==> src/rtl/hour_counter.sv <==
// ============================================================================
// hour_counter
// ----------------------------------------------------------------------------
// Hour stage of the alarm-clock timekeeping chain. It sits after the minute
// counter and keeps a 0-23 hour. The hour advances on the minute carry and on
// a debounced, auto-repeating "set hour" pushbutton. The hour is shown in
// 24-hour form, or in 12-hour form with an AM/PM flag. A one-cycle day carry
// is emitted on midnight rollover caused by the minute carry.
//
// Build option:
//   HOUR_AMPM_EN  defined   -> 12/24-hour display mapping and pm flag active
//                 undefined -> mode24 ignored, count = hour, pm tied to 0
//
// Parameters:
//   DEB_CYCLES   cycles the synchronised button must stay high before the
//                first increment
//   HOLD_CYCLES  cycles from the first button increment to the first repeat
//   RPT_CYCLES   cycles between later auto-repeat increments
//
// Ports:
//   clk      in   system clock
//   rst      in   asynchronous, active-high reset
//   c        in   minute carry; one hour increment per cycle sampled high
//   btn_raw  in   unsynchronised, bouncy set-hour button, active-high
//   mode24   in   1 = 24-hour display, 0 = 12-hour display
//   count    out  displayed hour (combinational from the hour and mode24)
//   pm       out  high when the hour is 12-23 (combinational)
//   zC       out  registered day carry, one-cycle pulse
// ============================================================================
module hour_counter #(
    parameter int unsigned DEB_CYCLES  = 20,
    parameter int unsigned HOLD_CYCLES = 500,
    parameter int unsigned RPT_CYCLES  = 200
) (
    input  logic       clk,
    input  logic       rst,
    input  logic       c,
    input  logic       btn_raw,
    input  logic       mode24,
    output logic [4:0] count,
    output logic       pm,
    output logic       zC
);

    // ------------------------------------------------------------------------
    // Widths and constants
    // ------------------------------------------------------------------------
    localparam int unsigned H_W     = 5;
    localparam int unsigned SUM_W   = H_W + 1;
    localparam int unsigned MAX_DH  = (DEB_CYCLES > HOLD_CYCLES) ? DEB_CYCLES : HOLD_CYCLES;
    localparam int unsigned MAX_CYC = (MAX_DH > RPT_CYCLES) ? MAX_DH : RPT_CYCLES;
    localparam int unsigned TCNT_W  = (MAX_CYC > 1) ? $clog2(MAX_CYC) : 1;

    localparam logic [TCNT_W-1:0] DEB_LAST  = TCNT_W'(DEB_CYCLES - 1);
    localparam logic [TCNT_W-1:0] HOLD_LAST = TCNT_W'(HOLD_CYCLES - 1);
    localparam logic [TCNT_W-1:0] RPT_LAST  = TCNT_W'(RPT_CYCLES - 1);
    localparam logic [TCNT_W-1:0] TCNT_ZERO = TCNT_W'(0);

    localparam logic [H_W-1:0]   HOUR_LAST = H_W'(23);
    localparam logic [H_W-1:0]   HOUR_NOON = H_W'(12);
    localparam logic [SUM_W-1:0] HOURS_DAY = SUM_W'(24);

    typedef enum logic [1:0] {
        S_IDLE = 2'd0,
        S_DEB  = 2'd1,
        S_HELD = 2'd2,
        S_RPT  = 2'd3
    } state_t;

    // ------------------------------------------------------------------------
    // Signals
    // ------------------------------------------------------------------------
    logic              r_sync_meta;
    logic              r_bs;
    state_t            r_state;
    state_t            w_state_nxt;
    logic [TCNT_W-1:0] r_tcnt;
    logic [TCNT_W-1:0] w_tcnt_nxt;
    logic              w_btn_inc;
    logic [H_W-1:0]    r_h24;
    logic [H_W-1:0]    w_h24_nxt;
    logic [SUM_W-1:0]  w_h24_sum;
    logic              r_zc;

    // ------------------------------------------------------------------------
    // Two-flop synchroniser for the raw button
    // ------------------------------------------------------------------------
    always_ff @(posedge clk or posedge rst) begin
        if (rst) begin
            r_sync_meta <= 1'b0;
            r_bs        <= 1'b0;
        end else begin
            r_sync_meta <= btn_raw;
            r_bs        <= r_sync_meta;
        end
    end

    // ------------------------------------------------------------------------
    // Button FSM: state and shared interval counter registers
    // ------------------------------------------------------------------------
    always_ff @(posedge clk or posedge rst) begin
        if (rst) begin
            r_state <= S_IDLE;
            r_tcnt  <= TCNT_ZERO;
        end else begin
            r_state <= w_state_nxt;
            r_tcnt  <= w_tcnt_nxt;
        end
    end

    // ------------------------------------------------------------------------
    // Button FSM: next state and counter; release always wins over an
    // interval expiring in the same cycle
    // ------------------------------------------------------------------------
    always_comb begin
        w_state_nxt = r_state;
        w_tcnt_nxt  = r_tcnt;
        case (r_state)
            S_IDLE: begin
                if (r_bs) begin
                    w_state_nxt = S_DEB;
                    w_tcnt_nxt  = TCNT_ZERO;
                end
            end
            S_DEB: begin
                if (!r_bs) begin
                    w_state_nxt = S_IDLE;
                    w_tcnt_nxt  = TCNT_ZERO;
                end else if (r_tcnt == DEB_LAST) begin
                    w_state_nxt = S_HELD;
                    w_tcnt_nxt  = TCNT_ZERO;
                end else begin
                    w_tcnt_nxt  = r_tcnt + TCNT_W'(1);
                end
            end
            S_HELD: begin
                if (!r_bs) begin
                    w_state_nxt = S_IDLE;
                    w_tcnt_nxt  = TCNT_ZERO;
                end else if (r_tcnt == HOLD_LAST) begin
                    w_state_nxt = S_RPT;
                    w_tcnt_nxt  = TCNT_ZERO;
                end else begin
                    w_tcnt_nxt  = r_tcnt + TCNT_W'(1);
                end
            end
            S_RPT: begin
                if (!r_bs) begin
                    w_state_nxt = S_IDLE;
                    w_tcnt_nxt  = TCNT_ZERO;
                end else if (r_tcnt == RPT_LAST) begin
                    w_tcnt_nxt  = TCNT_ZERO;
                end else begin
                    w_tcnt_nxt  = r_tcnt + TCNT_W'(1);
                end
            end
            default: begin
                w_state_nxt = S_IDLE;
                w_tcnt_nxt  = TCNT_ZERO;
            end
        endcase
    end

    // ------------------------------------------------------------------------
    // Button FSM: increment strobe on the last cycle of each interval
    // ------------------------------------------------------------------------
    always_comb begin
        w_btn_inc = 1'b0;
        case (r_state)
            S_DEB:   w_btn_inc = r_bs && (r_tcnt == DEB_LAST);
            S_HELD:  w_btn_inc = r_bs && (r_tcnt == HOLD_LAST);
            S_RPT:   w_btn_inc = r_bs && (r_tcnt == RPT_LAST);
            default: w_btn_inc = 1'b0;
        endcase
    end

    // ------------------------------------------------------------------------
    // Hour arithmetic: advance by c + btn_inc (0..2), modulo 24
    // ------------------------------------------------------------------------
    always_comb begin
        w_h24_sum = SUM_W'(r_h24) + SUM_W'(c) + SUM_W'(w_btn_inc);
        if (w_h24_sum >= HOURS_DAY) begin
            w_h24_nxt = H_W'(w_h24_sum - HOURS_DAY);
        end else begin
            w_h24_nxt = H_W'(w_h24_sum);
        end
    end

    // ------------------------------------------------------------------------
    // Hour register and day carry; only the minute carry at 23 makes a day
    // ------------------------------------------------------------------------
    always_ff @(posedge clk or posedge rst) begin
        if (rst) begin
            r_h24 <= '0;
            r_zc  <= 1'b0;
        end else begin
            r_h24 <= w_h24_nxt;
            r_zc  <= c && (r_h24 == HOUR_LAST);
        end
    end

    assign zC = r_zc;

    // ------------------------------------------------------------------------
    // Display mapping
    // ------------------------------------------------------------------------
`ifdef HOUR_AMPM_EN
    logic [H_W-1:0] w_h12;

    // 12-hour form: hour mod 12, with 0 shown as 12
    always_comb begin
        pm = (r_h24 >= HOUR_NOON);
        if (pm) begin
            w_h12 = r_h24 - HOUR_NOON;
        end else begin
            w_h12 = r_h24;
        end
        if (w_h12 == H_W'(0)) begin
            w_h12 = HOUR_NOON;
        end
        count = mode24 ? r_h24 : w_h12;
    end
`else
    logic w_unused_mode24;

    // Fixed 24-hour display; mode24 has no effect in this build
    assign w_unused_mode24 = mode24;
    assign count           = r_h24;
    assign pm              = 1'b0;
`endif

    // ------------------------------------------------------------------------
    // Sanity checks on internal state
    // ------------------------------------------------------------------------
`ifndef SYNTHESIS
    a_hour_range: assert property (@(posedge clk) disable iff (rst)
        r_h24 <= HOUR_LAST);
    a_zc_single: assert property (@(posedge clk) disable iff (rst)
        r_zc |=> !r_zc);
`endif

endmodule

==> config.mk <==
export PLATFORM = ihp-sg13g2
export DESIGN_NAME = hour_counter
export DESIGN_NICKNAME = d
export VERILOG_FILES = /design/src/rtl/hour_counter.sv
export SDC_FILE = /design/constraint.sdc
export NUM_CORES = 1
export LEC_CHECK = 0
export BUFFER_PORTS_ARGS = -buffer_cell sg13g2_buf_2
export CORE_AREA = 20 20 83 86
export DETAILED_ROUTE_END_ITERATION = 10
export DIE_AREA = 0 0 103 106
export PLACE_DENSITY = 0.84
export RECOVER_POWER = 25
export SLEW_MARGIN = 20
export SYNTH_ARGS = -nofsm -noshare
export SYNTH_HDL_FRONTEND = slang
export SYNTH_SLANG_ARGS = --single-unit
export TNS_END_PERCENT = 1
==> constraint.sdc <==
create_clock -name clk -period 1.5 [get_ports clk]
set_input_delay 0.15 -clock clk [delete_from_list [all_inputs] [get_ports clk]]
set_output_delay 0.15 -clock clk [all_outputs]
set_load 0.01 [all_outputs]
==> results of run 1 <==
[cells in the mapped netlist (2+ instances only)]
cell and n:
xnor2_1 6, nor2_1 16, nand3_1 8, xor2_1 4
nand2_1 9, a21oi_1 5, and2_1 7, and3_1 5
dfrbpq_1 19, nand4_1 8, nor4_2 2, nor3_1 2
o21ai_1 11, buf_8 2, nor2b_1 3, or3_1 2
inv_1 6
[logic make-up (layout without fill, tap and decap cells)]
logic type,count (synthesis),after routing,share of synthesized area
xor+xnor,10,10,0.0709
buf+inv,10,26,0.0469
flops,19,19,0.454
compound gates,18,18,0.0824
mux,1,1,0.00886
other cells,1,1,0.00354
simple gates,70,70,0.333
[critical path: stages (launching register included)]
cell and delay, ps:
dfrbpq_1 250, inv_1 120, nor2_1 270, nand4_1 190
nand3b_1 140, nand3_1 140, mux2_1 170
[worst paths after layout]
check,from,to,cells after the start
max in group asynchronous,rst,count[2],3
hold / removal,btn_raw,r_sync_meta,1
min in group asynchronous,rst,r_sync_meta,2
hold reg to reg,r_sync_meta,r_bs,0
setup reg to reg,r_bs,count[4],6
setup / recovery,r_bs,count[4],6
[routing by layer]
layer | vias to the layer above | track usage
Metal1 | 494 | -
Metal2 | 402 | 0.125
Metal3 | 61 | 0.0675
Metal4 | 2 | 0.00782
Metal5 | - | 0
[where the power goes]
part           total (mW)  internal (mW)  switching, mW
Combinational       0.221          0.105          0.116
Clock               0.176         0.0683          0.107
Sequential          0.820          0.773         0.0469
Total                1.22          0.947          0.270
[per-stage QoR]
step / instances / setup slack [ps] / utilization
after floorplan: 129 / 378 / -
after global placement: 138 / 259 / 0.555
after detailed placement: 138 / 152 / 0.555
after CTS: 144 / 114 / 0.569
after global routing: 145 / -9.46 / 0.571
final: 145 / 108 / 0.571
[final cells by class]
cell class                      instances  area [um^2]  area share
Clock inverter                          1         5.44     0.00253
Timing Repair Buffer                   14          118      0.0548
Clock buffer                            5         45.4      0.0211
Inverter                                6         32.7      0.0152
Multi-Input combinational cell         99         1010       0.471
Sequential cell                        19          931       0.432
Tie cell                                1         7.26     0.00337
[what timing repair did]
item | 4_1_cts | 5_1_grt
setup buffers | 0 | 1
endpoints found under the setup margin | 0 | 1
hold buffers | 0 | 0
[flip-flops by register name, summed over array words and instances (netlist names)]
signal,count
r_tcnt,9
count,5
r_state,2
r_bs,1
r_sync_meta,1
zC,1
==> flow_metrics.env, run 1 <==
export IMPL_insertedDiodeCount=0
export IMPL_vias=959
export IMPL_die_area_um2=10900
export IMPL_numPortBuffers=9
export IMPL_placed_area_um2=2100
export IMPL_clock_sinks=19
export IMPL_final_common_cell="dfrbpq_1"
export IMPL_taps=0
export IMPL_netlist_area_leader_share=0.454
export IMPL_synth_nets=134
export IMPL_drv_cap=0
export IMPL_crit_type="reg -> reg"
export IMPL_final_area_um2=2150
export IMPL_cts_root_buf="buf_2"
export IMPL_worst_pin_slew_ps=300
export IMPL_synthFlopType="dfrbpq_1"
export IMPL_worstPathRequired_ps=1570
export IMPL_drc=0
export IMPL_first_pass_iters=4
export IMPL_initial_core_util=0.543
export IMPL_wirelength_um=3410
export IMPL_cts_tree="built"
export IMPL_insertion_delay_ps=190
export IMPL_drive_gt1_frac=0.138
export IMPL_total_power_mw=1.22
export IMPL_grt_pass1_wl_um=5570
export IMPL_synth_warnings=1
export IMPL_overflow=0
export IMPL_synth_area_leaders="dfrbpq_1 45%, nor2_1 5.7%, o21ai_1 4.9%"
export IMPL_die_h_um=106
export IMPL_power_density_nw_per_um2=565
export IMPL_grt_usage=0.0475
export IMPL_top_layer="Metal5"
export IMPL_synth_largest_area_cell="dfrbpq_1"
export IMPL_clock_path_buffers=2
export IMPL_dieWidth_um=103
export IMPL_whs_ps=45.2
export IMPL_hold_path_class="in -> reg"
export IMPL_status="finished clean"
export IMPL_slew_limit_headroom=0.880
export IMPL_worstSetupStartpointType="flop"
export IMPL_gp_congestion=0.488
export IMPL_grt_pass1_vias=965
export IMPL_vdd_drop_max_mv=5.61
export IMPL_via_per_inst=6.61
export IMPL_drv_fanout=0
export IMPL_syn_avg_cell_area_um2=15.9
export IMPL_leakagePower_nw=109
export IMPL_netlist_area_um2=2050
export IMPL_wire_per_inst_um=23.5
export IMPL_synth_seq_cells=19
export IMPL_metal3_length_um=1310
export IMPL_crit_fanout=7
export IMPL_metal4_wirelength_um=412
export IMPL_reg2reg_slack_ps=110
export IMPL_cts_clk_slew_worst_paths_ps=50
export IMPL_dp_hpwl_um=2570
export IMPL_grt_max_degree=9
export IMPL_arrival_ps=1460
export IMPL_fin_nets=151
export IMPL_clock_fmax_ghz=0.718
export IMPL_core_um2=3770
export IMPL_rows=16
export IMPL_area_growth_syn_to_layout_pct=5.14
export IMPL_pin_count=12
export IMPL_setup_viol=0
export IMPL_synth_cells=129
export IMPL_cts_repair_resized=0
export IMPL_fillerInstances=212
export IMPL_final_cell_mix="19 x dfrbpq_1, 16 x nor2_1, 14 x buf_2"
export IMPL_yosysUniqueCellTypes=31
export IMPL_tns_ps=0
export IMPL_yosysSeqAreaShare=0.454
export IMPL_fin_crit_sh=0.928
export IMPL_wl_metal2_um=1670
export IMPL_fin_crit_ps=1390
export IMPL_drtAntennaViolNets=0
export IMPL_slew_violations=0
export IMPL_antenna_found_initial=0
export IMPL_numCtsBuffers=5
export IMPL_htree_num_levels=2
export IMPL_final_hold_viol_count=0
export IMPL_drt_iter0_drc=81
export IMPL_final_setup_skew_ps=8.27
export IMPL_critPathCaptureType="flop"
Note: power is estimated with default switching activity, not from simulation.
==> run 2: changes to the inputs <==
--- a/config.mk
+++ b/config.mk
@@ -5,7 +5,7 @@
 export SDC_FILE = /design/constraint.sdc
 export NUM_CORES = 1
 export LEC_CHECK = 0
-export BUFFER_PORTS_ARGS = -buffer_cell sg13g2_buf_2
+export BUFFER_PORTS_ARGS = -buffer_cell sg13g2_buf_4
 export CORE_AREA = 20 20 83 86
 export DETAILED_ROUTE_END_ITERATION = 10
 export DIE_AREA = 0 0 103 106
==> run 2 against run 1 <==
Net effect:
- clock-buffer cell count stayed put
- non-clock buffer count decreased by 1
- maximum frequency is 5.5% higher
- largest power group unchanged
- combinational power up 10%
- global-route usage shrank 0.21 points
- largest cell class unchanged
- clock power is 2% lower
- die area unchanged
- critical endpoint unchanged
- final area rose by 1.9%
- first-iteration DRC count down 6.2%
- core utilization grew 1.1 points
- sequential power about the same
==> flow_metrics.env, run 2 (synthesis results as in run 1) <==
export IMPL_final_hold_viol_count=0
export IMPL_area_growth_syn_to_layout_pct=7.17
export IMPL_postCtsSetupRepairBufs=0
export IMPL_die_h_um=106
export IMPL_multi_input_area_um2=1010
export IMPL_clock_fmax_ghz=0.758
export IMPL_fillerInstances=202
export IMPL_crit_fanout=7
export IMPL_crit_type="reg -> reg"
export IMPL_grt_usage=0.0454
export IMPL_htree_num_levels=2
export IMPL_vias=939
export IMPL_setup_viol=0
export IMPL_fin_ws_ps=181
export IMPL_crit_buf_inv=1
export IMPL_final_common_cell="dfrbpq_1"
export IMPL_fin_crit_sh=0.879
export IMPL_cts_clk_slew_worst_paths_ps=60
export IMPL_drc=0
export IMPL_hold_path_class="in -> reg"
export IMPL_overflow=0
export IMPL_r2r_cells=6
export IMPL_die_area_um2=10900
export IMPL_status="finished clean"
export IMPL_p_clk_frac=0.139
export IMPL_slowest_delay_ps=270
export IMPL_drv_cap=0
export IMPL_worstPathRequired_ps=1560
export IMPL_wirelength_um=3260
export IMPL_cts_repair_resized=0
export IMPL_insertion_delay_ps=180
export IMPL_worst_pin_slew_ps=291
export IMPL_worstSetupStartpointType="flop"
export IMPL_cts_root_buf="buf_2"
export IMPL_pin_count=12
export IMPL_critPathCaptureType="flop"
export IMPL_vdd_drop_max_mv=2.98
export IMPL_fin_nets=150
export IMPL_dp_slack_ps=202
export IMPL_via_per_inst=6.52
export IMPL_arrival_ps=1380
export IMPL_clock_path_buffers=2
export IMPL_slew_violations=0
export IMPL_leakagePower_nw=107
export IMPL_cts_tree="built"
export IMPL_final_setup_skew_ps=7.10
export IMPL_rows=16
export IMPL_drv_fanout=0
export IMPL_cp_depth=6
export IMPL_p_comb_frac=0.197
export IMPL_drive_gt1_frac=0.125
export IMPL_core_um2=3770
export IMPL_switching_share=0.214
export IMPL_gp_congestion=0.488
export IMPL_grt_pass1_wl_um=5370
export IMPL_power_density_nw_per_um2=564
export IMPL_grt_max_degree=9
export IMPL_fin_crit_ps=1320
export IMPL_numPortBuffers=9
export IMPL_crit_chain="inv_1 -> nor2_1 -> nand4_1 -> nand3b_1 -> nand3_1 -> mux2_1"
export IMPL_p_int_mw=0.973
export IMPL_min_path_cells=1
export IMPL_final_cell_mix="19 x dfrbpq_1, 16 x nor2_1, 11 x o21ai_1"
export IMPL_seq_area_um2=931
export IMPL_crit_family="simple AND/OR/NAND/NOR gates"
export IMPL_p_seq_frac=0.664
export IMPL_grt_setup_unrepaired="false"
export IMPL_dp_hpwl_um=2510
export IMPL_antenna_found_initial=0
export IMPL_crit_path_top_delay_cell="nor2_1"
export IMPL_numCtsBuffers=5
export IMPL_tns_ps=0
export IMPL_slew_limit_headroom=0.884
export IMPL_wire_per_inst_um=22.6
export IMPL_cts_hold_buffers=0
export IMPL_taps=0
export IMPL_largest_reg_flops=9
export IMPL_drtAntennaViolNets=0
export IMPL_initial_core_util=0.543
export IMPL_first_pass_iters=4
export IMPL_grt_pass1_vias=907
export IMPL_drt_iter0_drc=76
export IMPL_clock_sinks=19
export IMPL_power_switching_mw=0.264
export IMPL_largest_register="r_tcnt"
export IMPL_dieWidth_um=103
export IMPL_insertedDiodeCount=0
## run 2: cell types whose count changed in the layout (fill, tap and decap cells not counted), sizes merged
cell         previous run  this run
buf                    19        16
dlygate4sd2             0         2
## run 2: power by group through the flow
stage               registers, mW  clock network, mW  logic (mW)
detailed placement          0.833                  0       0.247
global placement            0.826                  0       0.238
floorplan                   0.833                  0       0.140
CTS                         0.821              0.179       0.249
global route                0.828              0.192       0.266
finish                      0.822              0.172       0.244
## run 2: through the flow
step / cell area, um^2 / power [mW] / hold WS (ps) / utilization / std cells
after CTS: 2200 / 1.25 / 36.9 / 0.582 / 144
after detailed placement: 2140 / 1.08 / 185 / 0.568 / 138
after floorplan: 2050 / 0.973 / 182 / - / 129
after global routing: 2200 / 1.29 / 154 / 0.582 / 144
after global placement: 2140 / 1.06 / 185 / 0.568 / 138
final: 2200 / 1.24 / 178 / 0.582 / 144
## run 2: path summary, 6_finish.rpt
path	end	start	slack, ps
setup / recovery	count[4]	r_bs	180
hold / removal	r_sync_meta	btn_raw	180
setup reg to reg	count[4]	r_bs	180
hold reg to reg	r_bs	r_sync_meta	210
max in group asynchronous	count[3]	rst	830
min in group asynchronous	r_sync_meta	rst	360
## run 2: area by class of cell
class                   count  area share
clock inverters             1     0.00248
flip-flops and latches     19       0.424
inverters                   6      0.0149
tie cells                   1     0.00331
repair buffers             13      0.0727
clock buffers               5      0.0207
multi-input cells          99       0.462
## run 2: layer usage
layer / part of all wire / vias to the layer above / track usage / routed length, um
Metal5: 0 / - / 0 / 0
Metal4: 0.044 / 0 / 0.00184 / 142
Metal2: 0.56 / 416 / 0.124 / 1810
Metal1: - / 492 / - / -
Metal3: 0.40 / 31 / 0.0648 / 1300
==> run 3: changes to the inputs <==
--- a/config.mk
+++ b/config.mk
@@ -6,11 +6,12 @@
 export NUM_CORES = 1
 export LEC_CHECK = 0
 export BUFFER_PORTS_ARGS = -buffer_cell sg13g2_buf_4
-export CORE_AREA = 20 20 83 86
+export CORE_MARGIN = 20
+export CORE_UTILIZATION = 52
 export DETAILED_ROUTE_END_ITERATION = 10
-export DIE_AREA = 0 0 103 106
-export PLACE_DENSITY = 0.84
+export PLACE_DENSITY = 0.86
 export RECOVER_POWER = 25
+export SETUP_SLACK_MARGIN = 0.3
 export SLEW_MARGIN = 20
 export SYNTH_ARGS = -nofsm -noshare
 export SYNTH_HDL_FRONTEND = slang
==> constraint.sdc (replaced) <==
create_clock -name clk -period 1.2 [get_ports clk]
set_input_delay 0.12 -clock clk [delete_from_list [all_inputs] [get_ports clk]]
set_output_delay 0.12 -clock clk [all_outputs]
set_load 0.01 [all_outputs]
==> run 3 against run 2 <==
Net effect:
- core utilization is 9.5 points higher
- routed wire length increased by 8.4%
- die area fell by 3.3%
- final area up 9.0%
- largest cell class unchanged
==> flow_metrics.env, run 3 (synthesis results as in run 1) <==
export IMPL_tns_ps=0
export IMPL_fin_crit_sh=0.985
export IMPL_drv_fanout=0
export IMPL_status="finished clean"
export IMPL_antenna_found_initial=0
export IMPL_fin_crit_ps=1180
export IMPL_grt_setup_unrepaired="true"
export IMPL_crit_chain="nand4_1 -> nor4_2 -> nand4_1 -> nand3b_1 -> nand3_1 -> mux2_1"
export IMPL_numPortBuffers=9
export IMPL_drtAntennaViolNets=0
export IMPL_initial_core_util=0.579
export IMPL_cts_root_buf="buf_2"
export IMPL_final_cell_mix="21 x buf_1, 13 x nor2_1, 11 x o21ai_1"
export IMPL_via_per_inst=6.19
export IMPL_cts_clk_slew_worst_paths_ps=60
export IMPL_numCtsBuffers=5
export IMPL_wire_per_inst_um=21.7
export IMPL_area_growth_syn_to_layout_pct=16.8
export IMPL_grt_max_degree=9
export IMPL_gp_congestion=0.485
export IMPL_dp_slack_ps=9.31
export IMPL_core_um2=3540
export IMPL_dieWidth_um=103
export IMPL_final_common_cell="buf_1"
export IMPL_overflow=0
export IMPL_clock_sinks=19
export IMPL_drv_cap=0
export IMPL_drive_gt1_frac=0.221
export IMPL_slowest_delay_ps=220
export IMPL_worstPathRequired_ps=1280
export IMPL_worstSetupStartpointType="flop"
export IMPL_insertedDiodeCount=0
export IMPL_leakagePower_nw=82.3
export IMPL_largest_register="r_tcnt"
export IMPL_worst_pin_slew_ps=231
export IMPL_clock_fmax_ghz=0.846
export IMPL_insertion_delay_ps=210
export IMPL_grt_pass1_vias=954
export IMPL_largest_reg_flops=9
export IMPL_slew_violations=0
export IMPL_vdd_drop_max_mv=7.85
export IMPL_clock_path_buffers=2
export IMPL_die_area_um2=10600
export IMPL_final_setup_skew_ps=11.5
export IMPL_fin_nets=167
export IMPL_arrival_ps=1260
export IMPL_critPathCaptureType="flop"
export IMPL_first_pass_iters=4
export IMPL_drc=0
export IMPL_drt_iter0_drc=109
export IMPL_hold_path_class="in -> reg"
export IMPL_grt_pass1_wl_um=5660
export IMPL_wl_metal2_um=1970
export IMPL_wirelength_um=3530
export IMPL_die_h_um=103
export IMPL_fin_ws_ps=18.3
export IMPL_final_hold_viol_count=0
export IMPL_slew_limit_headroom=0.908
export IMPL_metal4_wirelength_um=130
export IMPL_htree_num_levels=2
export IMPL_metal3_length_um=1420
export IMPL_pin_count=12
export IMPL_dp_cells=150
export IMPL_taps=0
export IMPL_crit_type="reg -> reg"
export IMPL_setup_viol=0
export IMPL_cts_tree="built"
export IMPL_vias=1009
export IMPL_fin_util=0.676
export IMPL_fin_cells=163
export IMPL_worst_path_most_repeated_cell="nand4_1"
export IMPL_fillerInstances=182
export IMPL_dp_hpwl_um=2640
export IMPL_grt_usage=0.0499
export IMPL_crit_path_top_delay_cell="dfrbpq_2"
export IMPL_rows=15
export IMPL_crit_fanout=5
export IMPL_power_density_nw_per_um2=666
[run 3: changes by cell type in the layout (fill, tap and decap cells not counted), sizes merged]
cell         previous run  this run
dlygate4sd3             0         1
buf                    16        34
[run 3: stage by stage]
step | hold WS, ps | area (um^2) | total power [mW]
finish | 136 | 2390 | 1.59
global route | 108 | 2390 | 1.67
CTS | 134 | 2350 | 1.60
detailed placement | 190 | 2240 | 1.35
global placement | 187 | 2240 | 1.34
floorplan | 152 | 2050 | 1.22
[run 3: power breakdown]
group	internal, mW	switching, mW
combinational	0.171	0.147
sequential	0.968	0.0562
clock	0.104	0.148
total	1.24	0.351
[run 3: cell type report]
class                      count  area [um^2]  share of cell area
clock buffer                   7         59.9              0.0250
tie                            1         7.26             0.00303
inverter                       6         32.7              0.0136
clock inverter                 1         5.44             0.00227
multi-input combinational     99         1050               0.437
sequential                    19          947               0.396
timing repair buffer          30          294               0.123
[run 3: per-layer routing]
layer	global-route usage	share of wire
Metal3	0.0725	0.40
Metal4	0	0.037
Metal2	0.135	0.56
Metal5	0	0.0040
[run 3: critical path: cells and delay by family (launching register included)]
| kind | cells | cell delay (ps) |
|---|---|---|
| simple gates | 5 | 700 |
| flops | 1 | 220 |
| mux | 1 | 150 |
[run 3: final timing paths]
kind	startpoint	cells after the start	slack (ps)	end
max	r_tcnt[8]	6	20	count[4]
min	c	3	140	count[0]
max reg2reg	r_tcnt[8]	6	20	count[4]
min reg2reg	r_sync_meta	0	210	r_bs
max in group asynchronous	rst	3	570	zC
min in group asynchronous	rst	2	320	r_state[1]
[run 3: timing repair]
item,CTS,global route
setup buffers,3,1
pin swaps,3,13
endpoints found under the setup margin,15,15
resized for setup,4,11
hold endpoints to repair,1,0
hold buffers,1,0
